==> config.mk <==
export PLATFORM = asap7
export DESIGN_NAME = bnn_layer_loader
export DESIGN_NICKNAME = d
export VERILOG_FILES = /design/src/rtl/bnn_layer_loader.sv
export SDC_FILE = /design/constraint.sdc
export NUM_CORES = 1
export LEC_CHECK = 0
export ABC_AREA = 0
export BUFFER_PORTS_ARGS = -buffer_cell BUFx4_ASAP7_75t_R
export CORE_MARGIN = 1
export CORE_UTILIZATION = 42
export CORNER = TC
export CTS_CLUSTER_SIZE = 24
export DETAILED_ROUTE_END_ITERATION = 8
export HOLD_SLACK_MARGIN = 5.0
export PLACE_DENSITY = 0.73
export REMOVE_ABC_BUFFERS = 1
export SLEW_MARGIN = 15
export SYNTH_ARGS = -nofsm -noshare
export SYNTH_HDL_FRONTEND = slang
export SYNTH_SLANG_ARGS = --single-unit
==> constraint.sdc <==
# times in ps, capacitances in fF
create_clock -name clk -period 240 [get_ports clk]
set_input_delay 24 -clock clk [delete_from_list [all_inputs] [get_ports clk]]
set_output_delay 24 -clock clk [all_outputs]
set_load 2 [all_outputs]
==> src/rtl/bnn_layer_loader.sv <==
// Loads a daisy-chained BNN parameter chain from a byte stream, reads back the old
// chain contents, then runs a two-stage registered inference pipeline.
module bnn_layer_loader #(
   parameter int unsigned NEURONS   = 8,
   parameter int unsigned INPUTS    = 8,
   parameter int unsigned BIAS_BITS = 3
) (
   input  logic               clk,
   input  logic               rst_n,
   input  logic               load_start,
   input  logic [7:0]         param_data,
   input  logic               param_valid,
   output logic               param_ready,
   output logic               setup,
   output logic               param_in,
   input  logic               param_out,
   output logic [7:0]         readback_data,
   output logic               readback_valid,
   output logic               load_done,
   input  logic [INPUTS-1:0]  in_data,
   input  logic               in_valid,
   output logic               in_ready,
   output logic [INPUTS-1:0]  layer_in,
   input  logic [NEURONS-1:0] axons,
   output logic [NEURONS-1:0] out_data,
   output logic               out_valid
);

   localparam int unsigned CHAIN_BITS = NEURONS * (INPUTS + BIAS_BITS);
   localparam int unsigned NBYTES     = (CHAIN_BITS + 7) / 8;
   localparam int unsigned CNT_W      = $clog2(CHAIN_BITS + 1);
   localparam int unsigned BYTE_W     = $clog2(NBYTES + 1);

   typedef enum logic [1:0] {StIdle, StLoad, StRun} state_t;

   state_t               state_q, state_d;
   logic [7:0]           buf_q, buf_d;
   logic                 buf_valid_q, buf_valid_d;
   logic [2:0]           bit_idx_q, bit_idx_d;
   logic [CNT_W-1:0]     bits_left_q, bits_left_d;
   logic [BYTE_W-1:0]    bytes_q, bytes_d;
   logic [7:0]           rb_shift_q, rb_shift_d;
   logic [2:0]           rb_cnt_q, rb_cnt_d;
   logic [7:0]           rb_data_q, rb_data_d;
   logic                 rb_valid_q, rb_valid_d;
   logic                 done_q, done_d;
   logic [INPUTS-1:0]    layer_q, layer_d;
   logic                 stage_q, stage_d;
   logic [NEURONS-1:0]   out_q, out_d;
   logic                 out_valid_q, out_valid_d;

   logic                 last_bit;
   logic                 start_load;
   logic                 accept;
   logic                 abort;
   logic [7:0]           rb_next;

   always_comb begin
      state_d     = state_q;
      buf_d       = buf_q;
      buf_valid_d = buf_valid_q;
      bit_idx_d   = bit_idx_q;
      bits_left_d = bits_left_q;
      bytes_d     = bytes_q;
      rb_shift_d  = rb_shift_q;
      rb_cnt_d    = rb_cnt_q;
      rb_data_d   = rb_data_q;
      rb_valid_d  = 1'b0;
      start_load  = 1'b0;
      rb_next     = {rb_shift_q[6:0], param_out};

      setup       = (state_q == StLoad) && buf_valid_q && (bits_left_q != '0);
      param_in    = setup & buf_q[7];
      last_bit    = setup && (bits_left_q == CNT_W'(1));
      param_ready = (state_q == StLoad) && (bytes_q < BYTE_W'(NBYTES)) &&
                    (!buf_valid_q || (setup && bit_idx_q == 3'd7));
      in_ready    = (state_q == StRun);
      accept      = in_valid && in_ready;
      abort       = (state_q == StRun) && load_start;
      done_d      = last_bit;

      unique case (state_q)
         StIdle:  if (load_start) start_load = 1'b1;
         StLoad:  if (last_bit) state_d = StRun;
         StRun:   if (load_start) start_load = 1'b1;
         default: state_d = StIdle;
      endcase

      if (setup) begin
         buf_d       = {buf_q[6:0], 1'b0};
         bit_idx_d   = bit_idx_q + 3'd1;
         bits_left_d = bits_left_q - CNT_W'(1);
         // Final sample of a load flushes a partial byte left-aligned.
         if (rb_cnt_q == 3'd7 || last_bit) begin
            rb_data_d  = rb_next << (3'd7 - rb_cnt_q);
            rb_valid_d = 1'b1;
            rb_cnt_d   = 3'd0;
            rb_shift_d = 8'h00;
         end else begin
            rb_cnt_d   = rb_cnt_q + 3'd1;
            rb_shift_d = rb_next;
         end
         if (bit_idx_q == 3'd7 || last_bit) buf_valid_d = 1'b0;
         if (last_bit) buf_d = 8'h00;
      end

      if (param_valid && param_ready) begin
         buf_d       = param_data;
         buf_valid_d = 1'b1;
         bit_idx_d   = 3'd0;
         bytes_d     = bytes_q + BYTE_W'(1);
      end

      if (start_load) begin
         state_d     = StLoad;
         buf_d       = 8'h00;
         buf_valid_d = 1'b0;
         bit_idx_d   = 3'd0;
         bits_left_d = CNT_W'(CHAIN_BITS);
         bytes_d     = '0;
         rb_shift_d  = 8'h00;
         rb_cnt_d    = 3'd0;
      end

      layer_d     = accept ? in_data : layer_q;
      stage_d     = accept && !abort;
      out_d       = stage_q ? axons : out_q;
      out_valid_d = stage_q && !abort;
   end

   always_ff @(posedge clk or negedge rst_n) begin
      if (!rst_n) begin
         state_q     <= StIdle;
         buf_q       <= 8'h00;
         buf_valid_q <= 1'b0;
         bit_idx_q   <= 3'd0;
         bits_left_q <= '0;
         bytes_q     <= '0;
         rb_shift_q  <= 8'h00;
         rb_cnt_q    <= 3'd0;
         rb_data_q   <= 8'h00;
         rb_valid_q  <= 1'b0;
         done_q      <= 1'b0;
         layer_q     <= '0;
         stage_q     <= 1'b0;
         out_q       <= '0;
         out_valid_q <= 1'b0;
      end else begin
         state_q     <= state_d;
         buf_q       <= buf_d;
         buf_valid_q <= buf_valid_d;
         bit_idx_q   <= bit_idx_d;
         bits_left_q <= bits_left_d;
         bytes_q     <= bytes_d;
         rb_shift_q  <= rb_shift_d;
         rb_cnt_q    <= rb_cnt_d;
         rb_data_q   <= rb_data_d;
         rb_valid_q  <= rb_valid_d;
         done_q      <= done_d;
         layer_q     <= layer_d;
         stage_q     <= stage_d;
         out_q       <= out_d;
         out_valid_q <= out_valid_d;
      end
   end

   assign readback_data  = rb_data_q;
   assign readback_valid = rb_valid_q;
   assign load_done      = done_q;
   assign layer_in       = layer_q;
   assign out_data       = out_q;
   assign out_valid      = out_valid_q;

endmodule
After elaboration in Yosys (flattened, before gate mapping)
Cells that the tools add are included.

word-level totals
  input bits = 30
  word-level logic and storage cells = 84
  output and inout bits = 31
  flip-flop bits (word level) = 63

cells by class
  reductions and logical operators = 26
  magnitude comparators = 1
  $add $sub $neg = 5
  mux-type cells = 28
  equality and inequality tests = 7
  bitwise gates (word level) = 1
  shift-type cells = 1

operator list
  kind                                                                    number
  7-bit 2-to-1 mux                                                        5
  8-bit 2-to-1 mux                                                        4
  3-bit 2-to-1 mux                                                        6
  1-bit logical AND                                                       11
  1-bit 2-to-1 mux                                                        8
  4-bit 2-to-1 mux                                                        2
  8-bit by 3-bit left shift with 8-bit output                             1
  7-bit by 1-bit equality test with 1-bit output (second input constant)  1
  7-bit nonzero test                                                      1
  7-bit by 1-bit subtractor with 7-bit output (second input constant)     1
  3-bit by 1-bit adder with 3-bit output (second input constant)          2
  3-bit equality test (second input constant)                             2
  2-bit AND reduction                                                     3
  3-bit nonzero test                                                      2
  4-bit by 1-bit adder with 4-bit output (second input constant)          1
  4-bit less-than comparator (second input constant)                      1
  2-bit 2-to-1 mux                                                        2
  2-bit case mux with 2 select lines                                      1
  2-bit nonzero test                                                      2
  1-bit logical OR                                                        3
  3-bit inequality test (second input constant)                           1
  3-bit subtractor (first input constant)                                 1
  2-bit by 1-bit equality test with 1-bit output (second input constant)  1
  2-bit equality test (second input constant)                             1
  5 further kinds                                                         6

Longest topological paths before layout
Gate-level depths: netlist (run 1).

  depth in word-level cells = 9
  gate-level depth with buffers = 7
  gate-level depth less buffers = 6

Least setup slack after synthesis (run 1)
Ideal clock, no wire load.

  path kind = reg-to-reg
  from = register bits_left_q[1]
  to = register bit_idx_q[0]
  period minus slack after synthesis = 260.2 ps
  stages on the path, launching flop included = 7
  slack = -20.2 ps
  arrival time = 238.4 ps
  path buffers = 1
  data required time = 218.2 ps
  library setup time = 21.8 ps
  path through = DFFASRHQNx1 -> AND4x2 -> AND2x4 -> OA21x2 -> BUFx6f -> OR2x6 -> AND4x2

between the ends
  word-level cells in the longest chain between the ends = 8
  elaborated cells between the ends (all ways) = 9
  those cells by class = mux: 2; reduce/logical: 7

RTL lines
  element                   line  text
  start: declaration        40    logic [CNT_W-1:0] bits_left_q, bits_left_d;
  start signal: assignment  153   bits_left_q <= bits_left_d;
  7-bit nonzero test *      72    setup = (state_q == StLoad) && buf_valid_q && (bits_left_q != '0);
  1-bit logical AND *       72
  1-bit logical AND         76    (!buf_valid_q || (setup && bit_idx_q == 3'd7));
  1-bit logical OR          76
  1-bit logical AND         75    param_ready = (state_q == StLoad) && (bytes_q < BYTE_W'(NBYTES)) &&
  1-bit logical AND         107   if (param_valid && param_ready) begin
  3-bit 2-to-1 mux          107
  3-bit 2-to-1 mux          114   if (start_load) begin
  end signal: assignment    152   bit_idx_q <= bit_idx_d;
  end: declaration          39    logic [2:0] bit_idx_q, bit_idx_d;

Mark *: on every way between the ends. The rest lies on a longest branch, timed or not.
A chain may end at the register's enable or synchronous reset.

Worst setup path in the final report (run 1)
  from = register state_q[0]
  to = output param_ready

between the ends
  word-level cells in the longest chain between the ends = 6
  elaborated cells between the ends (all ways) = 7
  those cells by class = eq/ne: 1; reduce/logical: 6

RTL lines
  element                                           line    text
  start: declaration                                36      state_t state_q, state_d;
  start signal: assignment                          133     state_q <= StIdle;
  start signal: assignment                          149     state_q <= state_d;
  2-bit by 1-bit equality test with 1-bit output *  72, 75
  1-bit logical AND (2 in series)                   72
  1-bit logical AND                                 76
  1-bit logical OR                                  76
  1-bit logical AND *                               75
  end: declaration                                  13      output logic param_ready,

Marks and branches as above.

==> results of run 1 <==
critical path, delay by kind of cell, from the launching register on:
family                 cells  cell delay (ps)
buffers and inverters      1               18
DFF                        1               71
and+or+nand+nor            2               82
AOI/OAI and AO/OA          1               19
through the flow:
step | cell area [µm²] | TNS, ps | setup slack [ps] | util | total power [mW]
2_1_floorplan | 50.8 | -1223 | -65.1 | - | 1.20
3_3_place_gp | 62.8 | -59.8 | -7.10 | 0.553 | 1.45
3_5_place_dp | 62.8 | -152 | -11.2 | 0.553 | 1.46
4_1_cts | 70.1 | -405 | -38.4 | 0.617 | 1.81
5_1_grt | 71.5 | -634 | -44.7 | 0.628 | 1.92
6_report | 71.5 | -416 | -36.5 | 0.628 | 1.85
layer usage:
layer  GRT usage  part of all wire  vias up
M7             0                 0        -
M6             0                 0        0
M5        0.0222             0.031        0
M4        0.0278             0.085       41
M3         0.170              0.53      215
M2         0.169              0.35     2117
M1             -                 -     1516
sequential cells by signal (all words and copies together) (netlist names), 3 cells and up:
name	cells
bit_idx_q	3
bits_left_q	7
buf_q	8
bytes_q	4
layer_in	8
out_data	8
rb_cnt_q	3
rb_shift_q	7
readback_data	8
path summary, 6_finish.rpt:
kind                       slack, ps  depth (start not counted)                      endpoint                         start
setup reg to reg                 -24                          6      bit_idx_q[2]$_DFFE_PN0P_    bits_left_q[6]$_DFFE_PN0P_
hold reg to reg                   56                          1  readback_data[2]$_DFFE_PN0P_  readback_data[2]$_DFFE_PN0P_
min in group clk                   7                          3       layer_in[7]$_DFFE_PN0P_                    in_data[7]
hold / removal                     5                          2  readback_data[6]$_DFFE_PN0P_                         rst_n
max in group asynchronous        196                          2       layer_in[6]$_DFFE_PN0P_                         rst_n
setup / recovery                 -37                          4                   param_ready        state_q[0]$_DFFE_PN0P_
cell usage in the layout, fill, tap and decap left out, types with 2 or more instances in the layout:
master	count
OAI22x1_ASAP7_75t_R	8
OA21x2_ASAP7_75t_R	20
BUFx10_ASAP7_75t_R	2
AOI21x1_ASAP7_75t_R	2
TIEHIx1_ASAP7_75t_R	63
AND3x4_ASAP7_75t_R	5
INVx2_ASAP7_75t_R	5
BUFx2_ASAP7_75t_R	38
DFFASRHQNx1_ASAP7_75t_R	63
AND3x1_ASAP7_75t_R	12
OR2x2_ASAP7_75t_R	3
AOI211x1_ASAP7_75t_R	6
OR3x1_ASAP7_75t_R	16
NAND2x2_ASAP7_75t_R	6
NOR2x1_ASAP7_75t_R	11
BUFx4_ASAP7_75t_R	65
AO21x1_ASAP7_75t_R	27
AND4x1_ASAP7_75t_R	4
AND2x4_ASAP7_75t_R	3
OA211x2_ASAP7_75t_R	11
BUFx3_ASAP7_75t_R	44
OAI21x1_ASAP7_75t_R	6
AO32x1_ASAP7_75t_R	3
AND4x2_ASAP7_75t_R	6
NAND2x1_ASAP7_75t_R	16
INVx4_ASAP7_75t_R	2
XNOR2x2_ASAP7_75t_R	4
INVx1_ASAP7_75t_R	43
NOR2x2_ASAP7_75t_R	2
AND2x2_ASAP7_75t_R	31
BUFx6f_ASAP7_75t_R	21
power by group:
group          leakage (nW)  internal [mW]  total, mW  switching, mW
clock network          2.11          0.119      0.230          0.110
logic                  48.0          0.629       1.11          0.481
registers              10.8          0.435      0.509         0.0749
layout make-up:
| type | instances | area (µm²) | area share |
|---|---|---|---|
| Clock buffer | 12 | 1.50 | 0.0210 |
| Clock inverter | 2 | 0.160 | 0.00224 |
| Inverter | 49 | 2.26 | 0.0316 |
| Multi-Input combinational cell | 213 | 23.0 | 0.321 |
| Sequential cell | 63 | 23.9 | 0.334 |
| Tap cell | 78 | 2.27 | 0.0318 |
| Tie cell | 63 | 2.76 | 0.0386 |
| Timing Repair Buffer | 160 | 15.7 | 0.219 |
kinds of logic (layout without fill, tap and decap cells):
group / Yosys count / in the layout
flip-flops: 63 / 63
buffers and inverters: 65 / 223
XOR/XNOR: 5 / 5
other: 1 / 63
AND/OR/NAND/NOR: 120 / 120
AO/OA/AOI/OAI: 87 / 88
timing repair:
item                       in CTS  in global routing
resized for setup              44                 11
hold buffers                   33                  5
pin swaps                      23                 26
hold endpoints to repair       85                  5
gates cloned                    1                  0
setup buffers                  16                 14
setup endpoints to repair      32                 41
==> impl_results.html, run 1 <==
<table>
<tr><th>Metric</th><th>Value</th></tr>
<tr><th colspan="2">Status</th></tr>
<tr><td>Result of the run</td><td>finished with violations</td></tr>
<tr><td>Violated checks</td><td>setup timing</td></tr>
<tr><th colspan="2">Routing</th></tr>
<tr><td>Length of routed M4 wiring</td><td>90 µm</td></tr>
<tr><td>Total DRC errors in the routed layout</td><td>0</td></tr>
<tr><td>DR vias/cell</td><td>6.08</td></tr>
<tr><td>WL M3</td><td>562 µm</td></tr>
<tr><td>DRT antenna net count</td><td>0</td></tr>
<tr><td>DRC violation total after the first TritonRoute iteration</td><td>131</td></tr>
<tr><td>Average wire per cell in the routed design</td><td>1.65 µm</td></tr>
<tr><td>WL final</td><td>1060 µm</td></tr>
<tr><td>Wl on M2</td><td>367 µm</td></tr>
<tr><td>Number of search-and-repair iterations in the first detailed-routing pass</td><td>3</td></tr>
<tr><td>Total number of vias</td><td>3889</td></tr>
<tr><th colspan="2">Worst setup path</th></tr>
<tr><td>CP max-delay cell</td><td>DFFASRHQNx1_ASAP7_75t_R</td></tr>
<tr><td>Endpoint type of the worst setup path</td><td>output pin</td></tr>
<tr><td>CP cell instances</td><td>OR5x1 &gt; OAI21x1 &gt; AND2x2 &gt; BUFx6f</td></tr>
<tr><td>CP Data Arrival Time</td><td>253 ps</td></tr>
<tr><td>Type of the worst setup path</td><td>reg -&gt; out</td></tr>
<tr><td>Crit-path max FO</td><td>3</td></tr>
<tr><td>Data required time at the worst endpoint</td><td>216 ps</td></tr>
<tr><td>CP peak stage delay</td><td>71 ps</td></tr>
<tr><td>Nature of the critical path startpoint</td><td>flop</td></tr>
<tr><th colspan="2">STA</th></tr>
<tr><td>Relative max-transition margin</td><td>0.505</td></tr>
<tr><td>Slack of the critical path</td><td>-36.5 ps</td></tr>
<tr><td>Final-report max-slew violation count</td><td>0</td></tr>
<tr><td>Share of the clock period used by the worst path after layout</td><td>1.15</td></tr>
<tr><td>Fin Hold WS</td><td>4.73 ps</td></tr>
<tr><td>Final setup vio count</td><td>35</td></tr>
<tr><td>Final number of hold-violating endpoints</td><td>0</td></tr>
<tr><td>Worst Clk Skew</td><td>3.46 ps</td></tr>
<tr><td>Min cycle time layout</td><td>277 ps</td></tr>
<tr><td>Maximum operating frequency</td><td>3.62 GHz</td></tr>
<tr><td>Setup repair after global routing missed its margin</td><td>true</td></tr>
<tr><td>Worst-margin pin slew</td><td>158 ps</td></tr>
<tr><th colspan="2">CTS</th></tr>
<tr><td>Total clock buffers created by CTS</td><td>9</td></tr>
<tr><td>Number of clock sinks</td><td>63</td></tr>
<tr><td>Post-CTS clock slew at the launch and capture registers of the worst setup and hold paths</td><td>21 ps</td></tr>
<tr><td>Later-pin clock latency in the skew report</td><td>61 ps</td></tr>
<tr><td>TritonCTS clock tree</td><td>done</td></tr>
<tr><td>Largest buffer count on any clock path</td><td>2</td></tr>
<tr><td>Level count of the clock H-tree</td><td>3</td></tr>
<tr><td>Cell chosen for the clock root</td><td>BUFx4_ASAP7_75t_R</td></tr>
<tr><th colspan="2">Floorplan</th></tr>
<tr><td>Count of standard-cell rows</td><td>39</td></tr>
<tr><td>DIE HEIGHT</td><td>12.9 µm</td></tr>
<tr><td>Overall die area</td><td>166 µm²</td></tr>
<tr><td>Initial standard-cell utilization of the core</td><td>0.436</td></tr>
<tr><td>Core Region</td><td>114 µm²</td></tr>
<tr><td>Boundary pin count</td><td>61</td></tr>
<tr><td>Floorplan die width</td><td>12.9 µm</td></tr>
<tr><th colspan="2">Place</th></tr>
<tr><td>Port Buf Inserts</td><td>60</td></tr>
<tr><td>Placed Cells incl. Taps</td><td>563</td></tr>
<tr><td>DP HPWL</td><td>724 µm</td></tr>
<tr><td>Final weighted congestion of routability-driven global placement</td><td>0.574</td></tr>
<tr><th colspan="2">Synth</th></tr>
<tr><td>Share of synthesized cell area in and, or, nand and nor gates</td><td>0.229</td></tr>
<tr><td>Distinct cell type count after synthesis</td><td>38</td></tr>
<tr><td>Top area cells in the synthesized netlist</td><td>DFFASRHQNx1_ASAP7_75t_R 48%, AND2x2_ASAP7_75t_R 5.8%, AO21x1_ASAP7_75t_R 4.9%, OA21x2_ASAP7_75t_R 4.1%, INVx1_ASAP7_75t_R 4.1%</td></tr>
<tr><td>Synth Area per Inst</td><td>0.146 µm²</td></tr>
<tr><td>Adder-cell share of the synthesized area</td><td>0</td></tr>
<tr><td>Share of the synthesized area in the top cell type</td><td>0.481</td></tr>
<tr><td>Syn. warnings</td><td>1</td></tr>
<tr><td>Summed instance area of the synthesized netlist</td><td>49.6 µm²</td></tr>
<tr><td>Largest family of logic cells by synthesized area</td><td>simple AND/OR/NAND/NOR gates</td></tr>
<tr><td>Sequential element share of the synthesized area</td><td>0.481</td></tr>
<tr><td>Post-Syn Instances</td><td>341</td></tr>
<tr><td>Commonest cells post-synth</td><td>63 x DFFASRHQNx1_ASAP7_75t_R, 46 x INVx1_ASAP7_75t_R, 33 x AND2x2_ASAP7_75t_R</td></tr>
<tr><td>Xor/xnor cell area share of the yosys netlist</td><td>0.0165</td></tr>
<tr><td>Most common cell in the netlist</td><td>DFFASRHQNx1_ASAP7_75t_R</td></tr>
<tr><td>Fraction of the mapped netlist area in compound gates</td><td>0.198</td></tr>
<tr><td>Number of flip-flops and latches in the synthesized netlist</td><td>63</td></tr>
<tr><td>Synth async-reset ratio</td><td>1.00</td></tr>
<tr><td>Biggest area consumer among synthesized cells</td><td>DFFASRHQNx1_ASAP7_75t_R</td></tr>
<tr><td>Primary flip-flop cell chosen by synthesis mapping</td><td>DFFASRHQNx1_ASAP7_75t_R</td></tr>
<tr><th colspan="2">Layout</th></tr>
<tr><td>Ant diodes</td><td>0</td></tr>
<tr><td>Filler-free cell count of the finished design</td><td>640</td></tr>
<tr><td>Fraction of layout instances using a drive strength above 1</td><td>0.495</td></tr>
<tr><td>Total of fill cells in the finished design</td><td>549</td></tr>
<tr><td>Total Nets Final</td><td>589</td></tr>
<tr><td>Area growth from synthesis to layout</td><td>44.0%</td></tr>
<tr><th colspan="2">GRT</th></tr>
<tr><td>Wire length of the first global-routing pass</td><td>1720 µm</td></tr>
<tr><td>Largest net degree at the start of global routing</td><td>64</td></tr>
<tr><td>Overall fraction of global-route tracks in use</td><td>0.0797</td></tr>
<tr><td>GRT Residual Overflow</td><td>0</td></tr>
<tr><td>Via count of the first global-routing pass</td><td>3750</td></tr>
<tr><th colspan="2">Flow run</th></tr>
<tr><td>Max-cap viol count</td><td>0</td></tr>
<tr><th colspan="2">Worst hold path</th></tr>
<tr><td>Hold/Removal Path Class</td><td>in -&gt; async</td></tr>
<tr><th colspan="2">Pwr</th></tr>
<tr><td>Worst VDD drop</td><td>12000 µV</td></tr>
<tr><td>Leakage dissipation</td><td>61.0 nW</td></tr>
<tr><td>Total power per unit cell area</td><td>25900 nW/µm²</td></tr>
</table>
No activity file was read; power rests on OpenSTA's default activity.
==> run 2: changes to the inputs <==
- MAX_ROUTING_LAYER: default -> M5
- RECOVER_POWER: default -> 25
==> run 2 against run 1 <==
The run still ends with setup timing unresolved. Wire length is 3.4% higher. Worst hold slack better by 5.4 ps. Utilization is 0.10 points higher. Die area stayed put. Via count is 0.93% higher. Final area is 0.16% higher. Setup slack better by 0.16 ps. Power is 0.19% higher. Clock-buffer cell count is 1 higher. Critical endpoint unchanged. Highest routed layer unchanged.
==> impl_results.html, run 2 (same netlist as run 1, synthesis figures left out) <==
<table>
<tr><th>Metric</th><th>Value</th></tr>
<tr><th colspan="2">Status</th></tr>
<tr><td>Violated checks</td><td>setup timing</td></tr>
<tr><td>Result of the run</td><td>finished with violations</td></tr>
<tr><th colspan="2">Routing</th></tr>
<tr><td>Average wire per cell in the routed design</td><td>1.70 µm (+3.1%)</td></tr>
<tr><td>DRT antenna net count</td><td>0 (unchanged)</td></tr>
<tr><td>DR vias/cell</td><td>6.11 (+0.61%)</td></tr>
<tr><td>Total DRC errors in the routed layout</td><td>0 (unchanged)</td></tr>
<tr><td>DRC violation total after the first TritonRoute iteration</td><td>115 (-12%)</td></tr>
<tr><td>WL final</td><td>1090 µm (+3.4%)</td></tr>
<tr><td>Total number of vias</td><td>3925 (+0.93%)</td></tr>
<tr><td>Number of search-and-repair iterations in the first detailed-routing pass</td><td>4 (+1)</td></tr>
<tr><th colspan="2">Layout</th></tr>
<tr><td>Most frequent standard cell in the layout excluding fill and tap cells</td><td>BUFx4_ASAP7_75t_R</td></tr>
<tr><td>Fraction of layout instances using a drive strength above 1</td><td>0.493 (-0.00175)</td></tr>
<tr><td>Total Nets Final</td><td>590 (+0.17%)</td></tr>
<tr><td>Filler-free cell count of the finished design</td><td>642 (+0.31%)</td></tr>
<tr><td>Total of fill cells in the finished design</td><td>532 (-3.1%)</td></tr>
<tr><td>Ant diodes</td><td>0 (unchanged)</td></tr>
<tr><td>Commonest cells after routing, fill and taps aside</td><td>64 x BUFx4_ASAP7_75t_R, 63 x DFFASRHQNx1_ASAP7_75t_R, 63 x TIEHIx1_ASAP7_75t_R</td></tr>
<tr><td>Area growth from synthesis to layout</td><td>44.3%</td></tr>
<tr><th colspan="2">CTS</th></tr>
<tr><td>Number of clock sinks</td><td>63 (unchanged)</td></tr>
<tr><td>Total clock buffers created by CTS</td><td>9 (unchanged)</td></tr>
<tr><td>TritonCTS clock tree</td><td>done</td></tr>
<tr><td>Cell chosen for the clock root</td><td>BUFx4_ASAP7_75t_R</td></tr>
<tr><td>Later-pin clock latency in the skew report</td><td>62 ps (about the same)</td></tr>
<tr><td>Post-CTS clock slew at the launch and capture registers of the worst setup and hold paths</td><td>22 ps (about the same)</td></tr>
<tr><td>Level count of the clock H-tree</td><td>3 (unchanged)</td></tr>
<tr><td>Largest buffer count on any clock path</td><td>2 (unchanged)</td></tr>
<tr><th colspan="2">STA</th></tr>
<tr><td>Worst-margin pin slew</td><td>279 ps (+120 ps)</td></tr>
<tr><td>Final-report max-slew violation count</td><td>0 (unchanged)</td></tr>
<tr><td>Fin Hold WS</td><td>10.1 ps (+5.36 ps)</td></tr>
<tr><td>Worst Clk Skew</td><td>4.32 ps (+0.857 ps)</td></tr>
<tr><td>Final setup vio count</td><td>46 (+31%)</td></tr>
<tr><td>Share of the clock period used by the worst path after layout</td><td>1.15 (about the same)</td></tr>
<tr><td>Setup repair after global routing missed its margin</td><td>true</td></tr>
<tr><td>Relative max-transition margin</td><td>0.129 (-0.376)</td></tr>
<tr><td>Min cycle time layout</td><td>276 ps (-0.164 ps)</td></tr>
<tr><td>Slack of the critical path</td><td>-36.4 ps (+0.164 ps)</td></tr>
<tr><td>Maximum operating frequency</td><td>3.62 GHz (about the same)</td></tr>
<tr><td>Final number of hold-violating endpoints</td><td>0 (unchanged)</td></tr>
<tr><th colspan="2">Worst setup path</th></tr>
<tr><td>Endpoint type of the worst setup path</td><td>output pin</td></tr>
<tr><td>Nature of the critical path startpoint</td><td>flop</td></tr>
<tr><td>CP Data Arrival Time</td><td>252 ps (about the same)</td></tr>
<tr><td>Data required time at the worst endpoint</td><td>216 ps (about the same)</td></tr>
<tr><td>Crit-path max FO</td><td>2 (-1)</td></tr>
<tr><td>Type of the worst setup path</td><td>reg -&gt; out</td></tr>
<tr><th colspan="2">Worst hold path</th></tr>
<tr><td>Hold/Removal Path Class</td><td>in -&gt; reg</td></tr>
<tr><th colspan="2">Floorplan</th></tr>
<tr><td>Core Region</td><td>114 µm² (unchanged)</td></tr>
<tr><td>Count of standard-cell rows</td><td>39 (unchanged)</td></tr>
<tr><td>Floorplan die width</td><td>12.9 µm (unchanged)</td></tr>
<tr><td>DIE HEIGHT</td><td>12.9 µm (unchanged)</td></tr>
<tr><td>Overall die area</td><td>166 µm² (unchanged)</td></tr>
<tr><td>Boundary pin count</td><td>61 (unchanged)</td></tr>
<tr><td>Initial standard-cell utilization of the core</td><td>0.436 (unchanged)</td></tr>
<tr><th colspan="2">Place</th></tr>
<tr><td>Final weighted congestion of routability-driven global placement</td><td>0.595 (+3.6%)</td></tr>
<tr><td>Port Buf Inserts</td><td>60 (unchanged)</td></tr>
<tr><td>Placed Cells incl. Taps</td><td>563 (unchanged)</td></tr>
<tr><td>Dpl ws</td><td>-11.2 ps (+0.00430 ps)</td></tr>
<tr><td>DP HPWL</td><td>730 µm (+0.84%)</td></tr>
<tr><th colspan="2">Pwr</th></tr>
<tr><td>Total power per unit cell area</td><td>25900 nW/µm² (about the same)</td></tr>
<tr><td>Worst VDD drop</td><td>12400 µV (+3.9%)</td></tr>
<tr><td>Post-layout power</td><td>1.85 mW (+0.19%)</td></tr>
<tr><td>Leakage dissipation</td><td>61.4 nW (+0.67%)</td></tr>
<tr><th colspan="2">GRT</th></tr>
<tr><td>Wire length of the first global-routing pass</td><td>1770 µm (+2.9%)</td></tr>
<tr><td>Via count of the first global-routing pass</td><td>3801 (+1.4%)</td></tr>
<tr><td>GRT Residual Overflow</td><td>0 (unchanged)</td></tr>
<tr><td>Overall fraction of global-route tracks in use</td><td>0.108 (+0.0284)</td></tr>
<tr><td>Largest net degree at the start of global routing</td><td>64 (unchanged)</td></tr>
<tr><th colspan="2">Flow run</th></tr>
<tr><td>Max-cap viol count</td><td>0 (unchanged)</td></tr>
</table>
run 2: cell count changes in the layout (fill, tap and decap cells not counted), sizes merged:
cell	change
BUF	+2
run 2: per-stage QoR:
stage	area (µm²)	utilization	TNS, ps
final	71.6	0.629	-884
after global routing	71.6	0.629	-1133
after CTS	70.7	0.621	-672
after detailed placement	62.8	0.553	-163
after global placement	62.8	0.553	-61.7
after floorplan	50.8	-	-1223
run 2: layer usage:
metal  GRT usage  wire, µm  vias to the layer above
M7             -         0                        -
M6             -         0                        0
M5        0.0327        54                        0
M4        0.0205        90                       51
M3         0.175       565                      202
M2         0.176       381                     2153
M1             -         -                     1519
run 2: worst paths after layout:
path | slack [ps] | cells after the start | from | endpoint
worst max-delay path | -36 | 5 | state_q[1]$_DFFE_PN0P_ | param_ready
worst min-delay path | 10 | 4 | load_start | stage_q$_DFF_PN0_
worst max register to register | -33 | 9 | state_q[0]$_DFFE_PN0P_ | rb_cnt_q[1]$_DFFE_PN0P_
worst min register to register | 56 | 1 | readback_data[2]$_DFFE_PN0P_ | readback_data[2]$_DFFE_PN0P_
max in group asynchronous | 138 | 3 | rst_n | bytes_q[2]$_DFFE_PN0P_
min in group asynchronous | 49 | 3 | rst_n | readback_data[6]$_DFFE_PN0P_
run 2: layout make-up:
cell class,instances,area (µm²),area share
Tap cell,78,2.27,0.0318
Clock inverter,2,0.160,0.00224
Multi-Input combinational cell,213,23.0,0.321
Sequential cell,63,23.9,0.334
Clock buffer,13,1.55,0.0216
Tie cell,63,2.76,0.0385
Inverter,49,2.25,0.0314
Timing Repair Buffer,161,15.7,0.220
run 2: report_power, final:
| part | switching [mW] | internal [mW] |
|---|---|---|
| logic | 0.484 | 0.628 |
| clock network | 0.112 | 0.120 |
| registers | 0.0743 | 0.435 |
| total | 0.670 | 1.18 |
run 2: critical path, cell delays in order (launching register included):
cell and delay, ps:
DFFASRHQNx1_ASAP7_75t_R 67, BUFx3_ASAP7_75t_R 28, BUFx6f_ASAP7_75t_R 17, OA211x2_ASAP7_75t_R 38, AND2x4_ASAP7_75t_R 24, BUFx6f_ASAP7_75t_R 17
run 2: what timing repair did:
item | CTS | global route
hold buffers | 38 | 2
gates cloned | 1 | 1
resized for setup | 38 | 12
pin swaps | 19 | 28
setup buffers | 20 | 6
endpoints found under the hold margin | 85 | 2
setup endpoints to repair | 32 | 45
==> run 3: changes to the inputs <==
- ABC_AREA: 0 -> 1
==> run 3 against run 2 <==
The run still ends with setup timing unresolved. Register-to-register slack worse by 18 ps. Combinational power is 7% lower. Non-clock buffer count grew 13. Clock power increased by 8%. Clock-buffer cell count is 2 higher. Worst hold slack worse by 3.1 ps. Wire length decreased by 7.1%. Synthesized area increased by 1.3%. Critical endpoint is now bytes_q[2]$_DFFE_PN0P_. Utilization is 0.35 points lower. Setup slack worse by 15 ps. Via count is 0.92% lower.
==> impl_results.html, run 3 <==
<table>
<tr><th>Metric</th><th>Value</th></tr>
<tr><th colspan="2">Synth</th></tr>
<tr><td>Biggest area consumer among synthesized cells</td><td>DFFASRHQNx1_ASAP7_75t_R</td></tr>
<tr><td>Commonest cells post-synth</td><td>70 x INVx1_ASAP7_75t_R, 63 x DFFASRHQNx1_ASAP7_75t_R, 49 x NOR2x1_ASAP7_75t_R</td></tr>
<tr><td>Syn. warnings</td><td>1 (unchanged)</td></tr>
<tr><td>Share of the synthesized area in the top cell type</td><td>0.475 (-0.00628)</td></tr>
<tr><td>Distinct cell type count after synthesis</td><td>28 (-26%)</td></tr>
<tr><td>Synth async-reset ratio</td><td>1.00 (unchanged)</td></tr>
<tr><td>Primary flip-flop cell chosen by synthesis mapping</td><td>DFFASRHQNx1_ASAP7_75t_R</td></tr>
<tr><td>Summed instance area of the synthesized netlist</td><td>50.3 µm² (+1.3%)</td></tr>
<tr><td>Synth Area per Inst</td><td>0.136 µm² (-6.4%)</td></tr>
<tr><td>Number of flip-flops and latches in the synthesized netlist</td><td>63 (unchanged)</td></tr>
<tr><td>Post-Syn Instances</td><td>369 (+8.2%)</td></tr>
<tr><td>Sequential element share of the synthesized area</td><td>0.475 (-0.00628)</td></tr>
<tr><td>Most common cell in the netlist</td><td>INVx1_ASAP7_75t_R</td></tr>
<tr><td>Top area cells in the synthesized netlist</td><td>DFFASRHQNx1_ASAP7_75t_R 48%, NOR2x1_ASAP7_75t_R 8.5%, INVx1_ASAP7_75t_R 6.1%, AO21x1_ASAP7_75t_R 5.4%, OAI21x1_ASAP7_75t_R 5.3%</td></tr>
<tr><th colspan="2">Layout</th></tr>
<tr><td>Core occupancy in the finished layout</td><td>0.626 (-0.00349)</td></tr>
<tr><td>Total Nets Final</td><td>634 (+7.5%)</td></tr>
<tr><td>Total of fill cells in the finished design</td><td>574 (+7.9%)</td></tr>
<tr><td>Most frequent standard cell in the layout excluding fill and tap cells</td><td>INVx1_ASAP7_75t_R</td></tr>
<tr><td>Ant diodes</td><td>0 (unchanged)</td></tr>
<tr><td>Area growth from synthesis to layout</td><td>46.7%</td></tr>
<tr><td>Commonest cells after routing, fill and taps aside</td><td>67 x INVx1_ASAP7_75t_R, 65 x BUFx4_ASAP7_75t_R, 63 x DFFASRHQNx1_ASAP7_75t_R, 63 x TIEHIx1_ASAP7_75t_R, 58 x BUFx3_ASAP7_75t_R</td></tr>
<tr><td>Non-Filler Cell Area, Final</td><td>73.7 µm² (+3.0%)</td></tr>
<tr><td>Fraction of layout instances using a drive strength above 1</td><td>0.412 (-0.0808)</td></tr>
<tr><th colspan="2">Worst hold path</th></tr>
<tr><td>Worst hold endpoint</td><td>buf_q[4]$_DFFE_PN0P_</td></tr>
<tr><td>Worst hold stages</td><td>5 (+1)</td></tr>
<tr><td>Hold/Removal Path Class</td><td>in -&gt; reg</td></tr>
<tr><td>Origin of the worst min-delay path</td><td>param_data[4]</td></tr>
<tr><th colspan="2">GRT</th></tr>
<tr><td>Largest net degree at the start of global routing</td><td>64 (unchanged)</td></tr>
<tr><td>GRT Residual Overflow</td><td>0 (unchanged)</td></tr>
<tr><td>Overall fraction of global-route tracks in use</td><td>0.101 (-0.00753)</td></tr>
<tr><td>Via count of the first global-routing pass</td><td>3713 (-2.3%)</td></tr>
<tr><td>Wire length of the first global-routing pass</td><td>1690 µm (-4.4%)</td></tr>
<tr><th colspan="2">Pwr</th></tr>
<tr><td>Worst VDD drop</td><td>12000 µV (-3.3%)</td></tr>
<tr><td>Post-layout power</td><td>1.74 mW (-6.1%)</td></tr>
<tr><td>Total power per unit cell area</td><td>23600 nW/µm² (-8.8%)</td></tr>
<tr><td>Leakage dissipation</td><td>62.5 nW (+1.8%)</td></tr>
<tr><th colspan="2">Worst setup path</th></tr>
<tr><td>CP max-delay cell</td><td>DFFASRHQNx1_ASAP7_75t_R</td></tr>
<tr><td>CP cell instances</td><td>INVx2 &gt; NOR2x2 &gt; NAND2x1 &gt; AOI21x1 &gt; AOI21x1 &gt; BUFx3 &gt; NOR3x2 &gt; BUFx6f &gt; NAND2x2 &gt; NAND2x1 &gt; NOR2x1</td></tr>
<tr><td>CP peak stage delay</td><td>74 ps (+7 ps)</td></tr>
<tr><td>Data required time at the worst endpoint</td><td>284 ps (+68 ps)</td></tr>
<tr><td>R2R Setup Slk</td><td>-51 ps (-18 ps)</td></tr>
<tr><td>Reg2Reg Depth</td><td>11 (+2)</td></tr>
<tr><td>Startpoint of the most critical register-to-register path</td><td>state_q[1]$_DFFE_PN0P_</td></tr>
<tr><td>Type of the worst setup path</td><td>reg -&gt; reg</td></tr>
<tr><td>Crit-path max FO</td><td>5 (+3)</td></tr>
<tr><td>Nature of the critical path startpoint</td><td>flop</td></tr>
<tr><td>Endpoint type of the worst setup path</td><td>flop</td></tr>
<tr><td>Endpoint of the worst register-to-register path</td><td>bytes_q[2]$_DFFE_PN0P_</td></tr>
<tr><td>CP Data Arrival Time</td><td>335 ps (+82 ps)</td></tr>
<tr><th colspan="2">STA</th></tr>
<tr><td>Share of the clock period used by the worst path after layout</td><td>1.21 (+0.0619)</td></tr>
<tr><td>Final number of hold-violating endpoints</td><td>0 (unchanged)</td></tr>
<tr><td>Worst-margin pin slew</td><td>281 ps (+2.62 ps)</td></tr>
<tr><td>Slack of the critical path</td><td>-51.2 ps (-14.8 ps)</td></tr>
<tr><td>Setup repair after global routing missed its margin</td><td>true</td></tr>
<tr><td>Final setup vio count</td><td>46 (unchanged)</td></tr>
<tr><td>Final-report max-slew violation count</td><td>0 (unchanged)</td></tr>
<tr><td>Min cycle time layout</td><td>291 ps (+14.8 ps)</td></tr>
<tr><td>Maximum operating frequency</td><td>3.43 GHz (-5.1%)</td></tr>
<tr><td>Relative max-transition margin</td><td>0.121 (-0.00818)</td></tr>
<tr><td>Worst Clk Skew</td><td>3.35 ps (-0.967 ps)</td></tr>
<tr><th colspan="2">CTS</th></tr>
<tr><td>Level count of the clock H-tree</td><td>3 (unchanged)</td></tr>
<tr><td>Number of clock sinks</td><td>63 (unchanged)</td></tr>
<tr><td>TritonCTS clock tree</td><td>done</td></tr>
<tr><td>Cell chosen for the clock root</td><td>BUFx4_ASAP7_75t_R</td></tr>
<tr><td>Largest buffer count on any clock path</td><td>2 (unchanged)</td></tr>
<tr><td>Post-CTS clock slew at the launch and capture registers of the worst setup and hold paths</td><td>20 ps (-2 ps)</td></tr>
<tr><td>Total clock buffers created by CTS</td><td>9 (unchanged)</td></tr>
<tr><td>Later-pin clock latency in the skew report</td><td>61 ps (about the same)</td></tr>
<tr><th colspan="2">Place</th></tr>
<tr><td>Port Buf Inserts</td><td>60 (unchanged)</td></tr>
<tr><td>Dpl ws</td><td>-51.1 ps (-39.9 ps)</td></tr>
<tr><td>Final weighted congestion of routability-driven global placement</td><td>0.626 (+5.2%)</td></tr>
<tr><td>DP HPWL</td><td>703 µm (-3.7%)</td></tr>
<tr><td>Area after detailed placement</td><td>64.9 µm² (+3.2%)</td></tr>
<tr><th colspan="2">Flow run</th></tr>
<tr><td>Max-cap viol count</td><td>0 (unchanged)</td></tr>
<tr><th colspan="2">Floorplan</th></tr>
<tr><td>DIE HEIGHT</td><td>12.9 µm (+0.56%)</td></tr>
<tr><td>Core Region</td><td>118 µm² (+3.6%)</td></tr>
<tr><td>Boundary pin count</td><td>61 (unchanged)</td></tr>
<tr><td>Initial standard-cell utilization of the core</td><td>0.427 (-0.00955)</td></tr>
<tr><td>Count of standard-cell rows</td><td>40 (+2.6%)</td></tr>
<tr><td>Floorplan die width</td><td>12.9 µm (+0.56%)</td></tr>
<tr><td>Overall die area</td><td>167 µm² (+1.1%)</td></tr>
<tr><th colspan="2">Routing</th></tr>
<tr><td>Number of search-and-repair iterations in the first detailed-routing pass</td><td>3 (-1)</td></tr>
<tr><td>Total number of vias</td><td>3889 (-0.92%)</td></tr>
<tr><td>DRC violation total after the first TritonRoute iteration</td><td>60 (-48%)</td></tr>
<tr><td>Average wire per cell in the routed design</td><td>1.47 µm (-13%)</td></tr>
<tr><td>Total DRC errors in the routed layout</td><td>0 (unchanged)</td></tr>
<tr><td>DRT antenna net count</td><td>0 (unchanged)</td></tr>
<tr><td>WL final</td><td>1010 µm (-7.1%)</td></tr>
<tr><td>DR vias/cell</td><td>5.64 (-7.7%)</td></tr>
<tr><th colspan="2">Status</th></tr>
<tr><td>Violated checks</td><td>setup timing</td></tr>
<tr><td>Result of the run</td><td>finished with violations</td></tr>
</table>
==> run 3: timing repair <==
item,4_1_cts,5_1_grt
resized for setup,33,12
endpoints found under the hold margin,84,13
pin swaps,25,23
setup buffers,16,10
endpoints found under the setup margin,45,46
hold buffers,25,13
cloned,2,0
==> run 3: metrics by stage <==
stage	setup TNS [ps]	cells	hold WS (ps)
finish	-1522	689	6.95
global route	-1831	689	5.44
CTS	-1459	667	5.27
detailed placement	-1075	608	45.8
global placement	-935	608	45.7
floorplan	-2991	418	2.84
==> run 3: how the worst max path moves through the flow <==
| stage | startpoint | to | slack (ps) |
|---|---|---|---|
| after floorplan | bits_left_q[1]$_DFFE_PN0P_ | bit_idx_q[0]$_DFFE_PN0P_ | -111 |
| after global placement | state_q[1]$_DFFE_PN0P_ | bytes_q[2]$_DFFE_PN0P_ | -44 |
| after detailed placement | state_q[1]$_DFFE_PN0P_ | bytes_q[2]$_DFFE_PN0P_ | -51 |
| after CTS | state_q[0]$_DFFE_PN0P_ | param_ready | -52 |
| after global routing | state_q[1]$_DFFE_PN0P_ | param_ready | -61 |
| final | state_q[1]$_DFFE_PN0P_ | bytes_q[2]$_DFFE_PN0P_ | -51 |
==> run 3: critical path: cells and delay by family, from the launching register on <==
family	cells	cell delay (ps)
buffers and inverters	3	75
AOI/OAI and AO/OA	2	44
and+or+nand+nor	6	78
DFF	1	74
==> run 3: routing by layer <==
layer | global-route usage | vias up | wire length [µm]
M7 | - | - | 0
M3 | 0.159 | 194 | 505
M5 | 0.0227 | 0 | 21
M1 | - | 1565 | -
M4 | 0.0184 | 22 | 90
M6 | - | 0 | 0
M2 | 0.177 | 2108 | 395
==> run 3: cells by family (layout without fill, tap and decap cells) <==
group	count (synthesis)	count (layout)	synth area share
simple gates	118	118	0.219
compound gates	98	99	0.209
buf+inv	86	263	0.0861
flops	63	63	0.475
xor+xnor	3	3	0.00957
other cells	1	63	0.000870
==> run 3: power breakdown <==
group / total [mW] / leakage (nW) / internal (mW) / switching (mW)
Combinational: 1.03 / 49.6 / 0.529 / 0.506
Sequential: 0.454 / 10.5 / 0.396 / 0.0578
Clock: 0.251 / 2.45 / 0.143 / 0.109
==> run 3: final cells by class <==
type | instances | area [µm²] | area share
Tie cell | 63 | 2.76 | 0.0374
Clock inverter | 1 | 0.0729 | 0.000989
Timing Repair Buffer | 174 | 16.7 | 0.226
Tap cell | 80 | 2.33 | 0.0316
Inverter | 73 | 3.30 | 0.0447
Clock buffer | 15 | 1.85 | 0.0251
Multi-Input combinational cell | 220 | 22.8 | 0.310
Sequential cell | 63 | 23.9 | 0.324
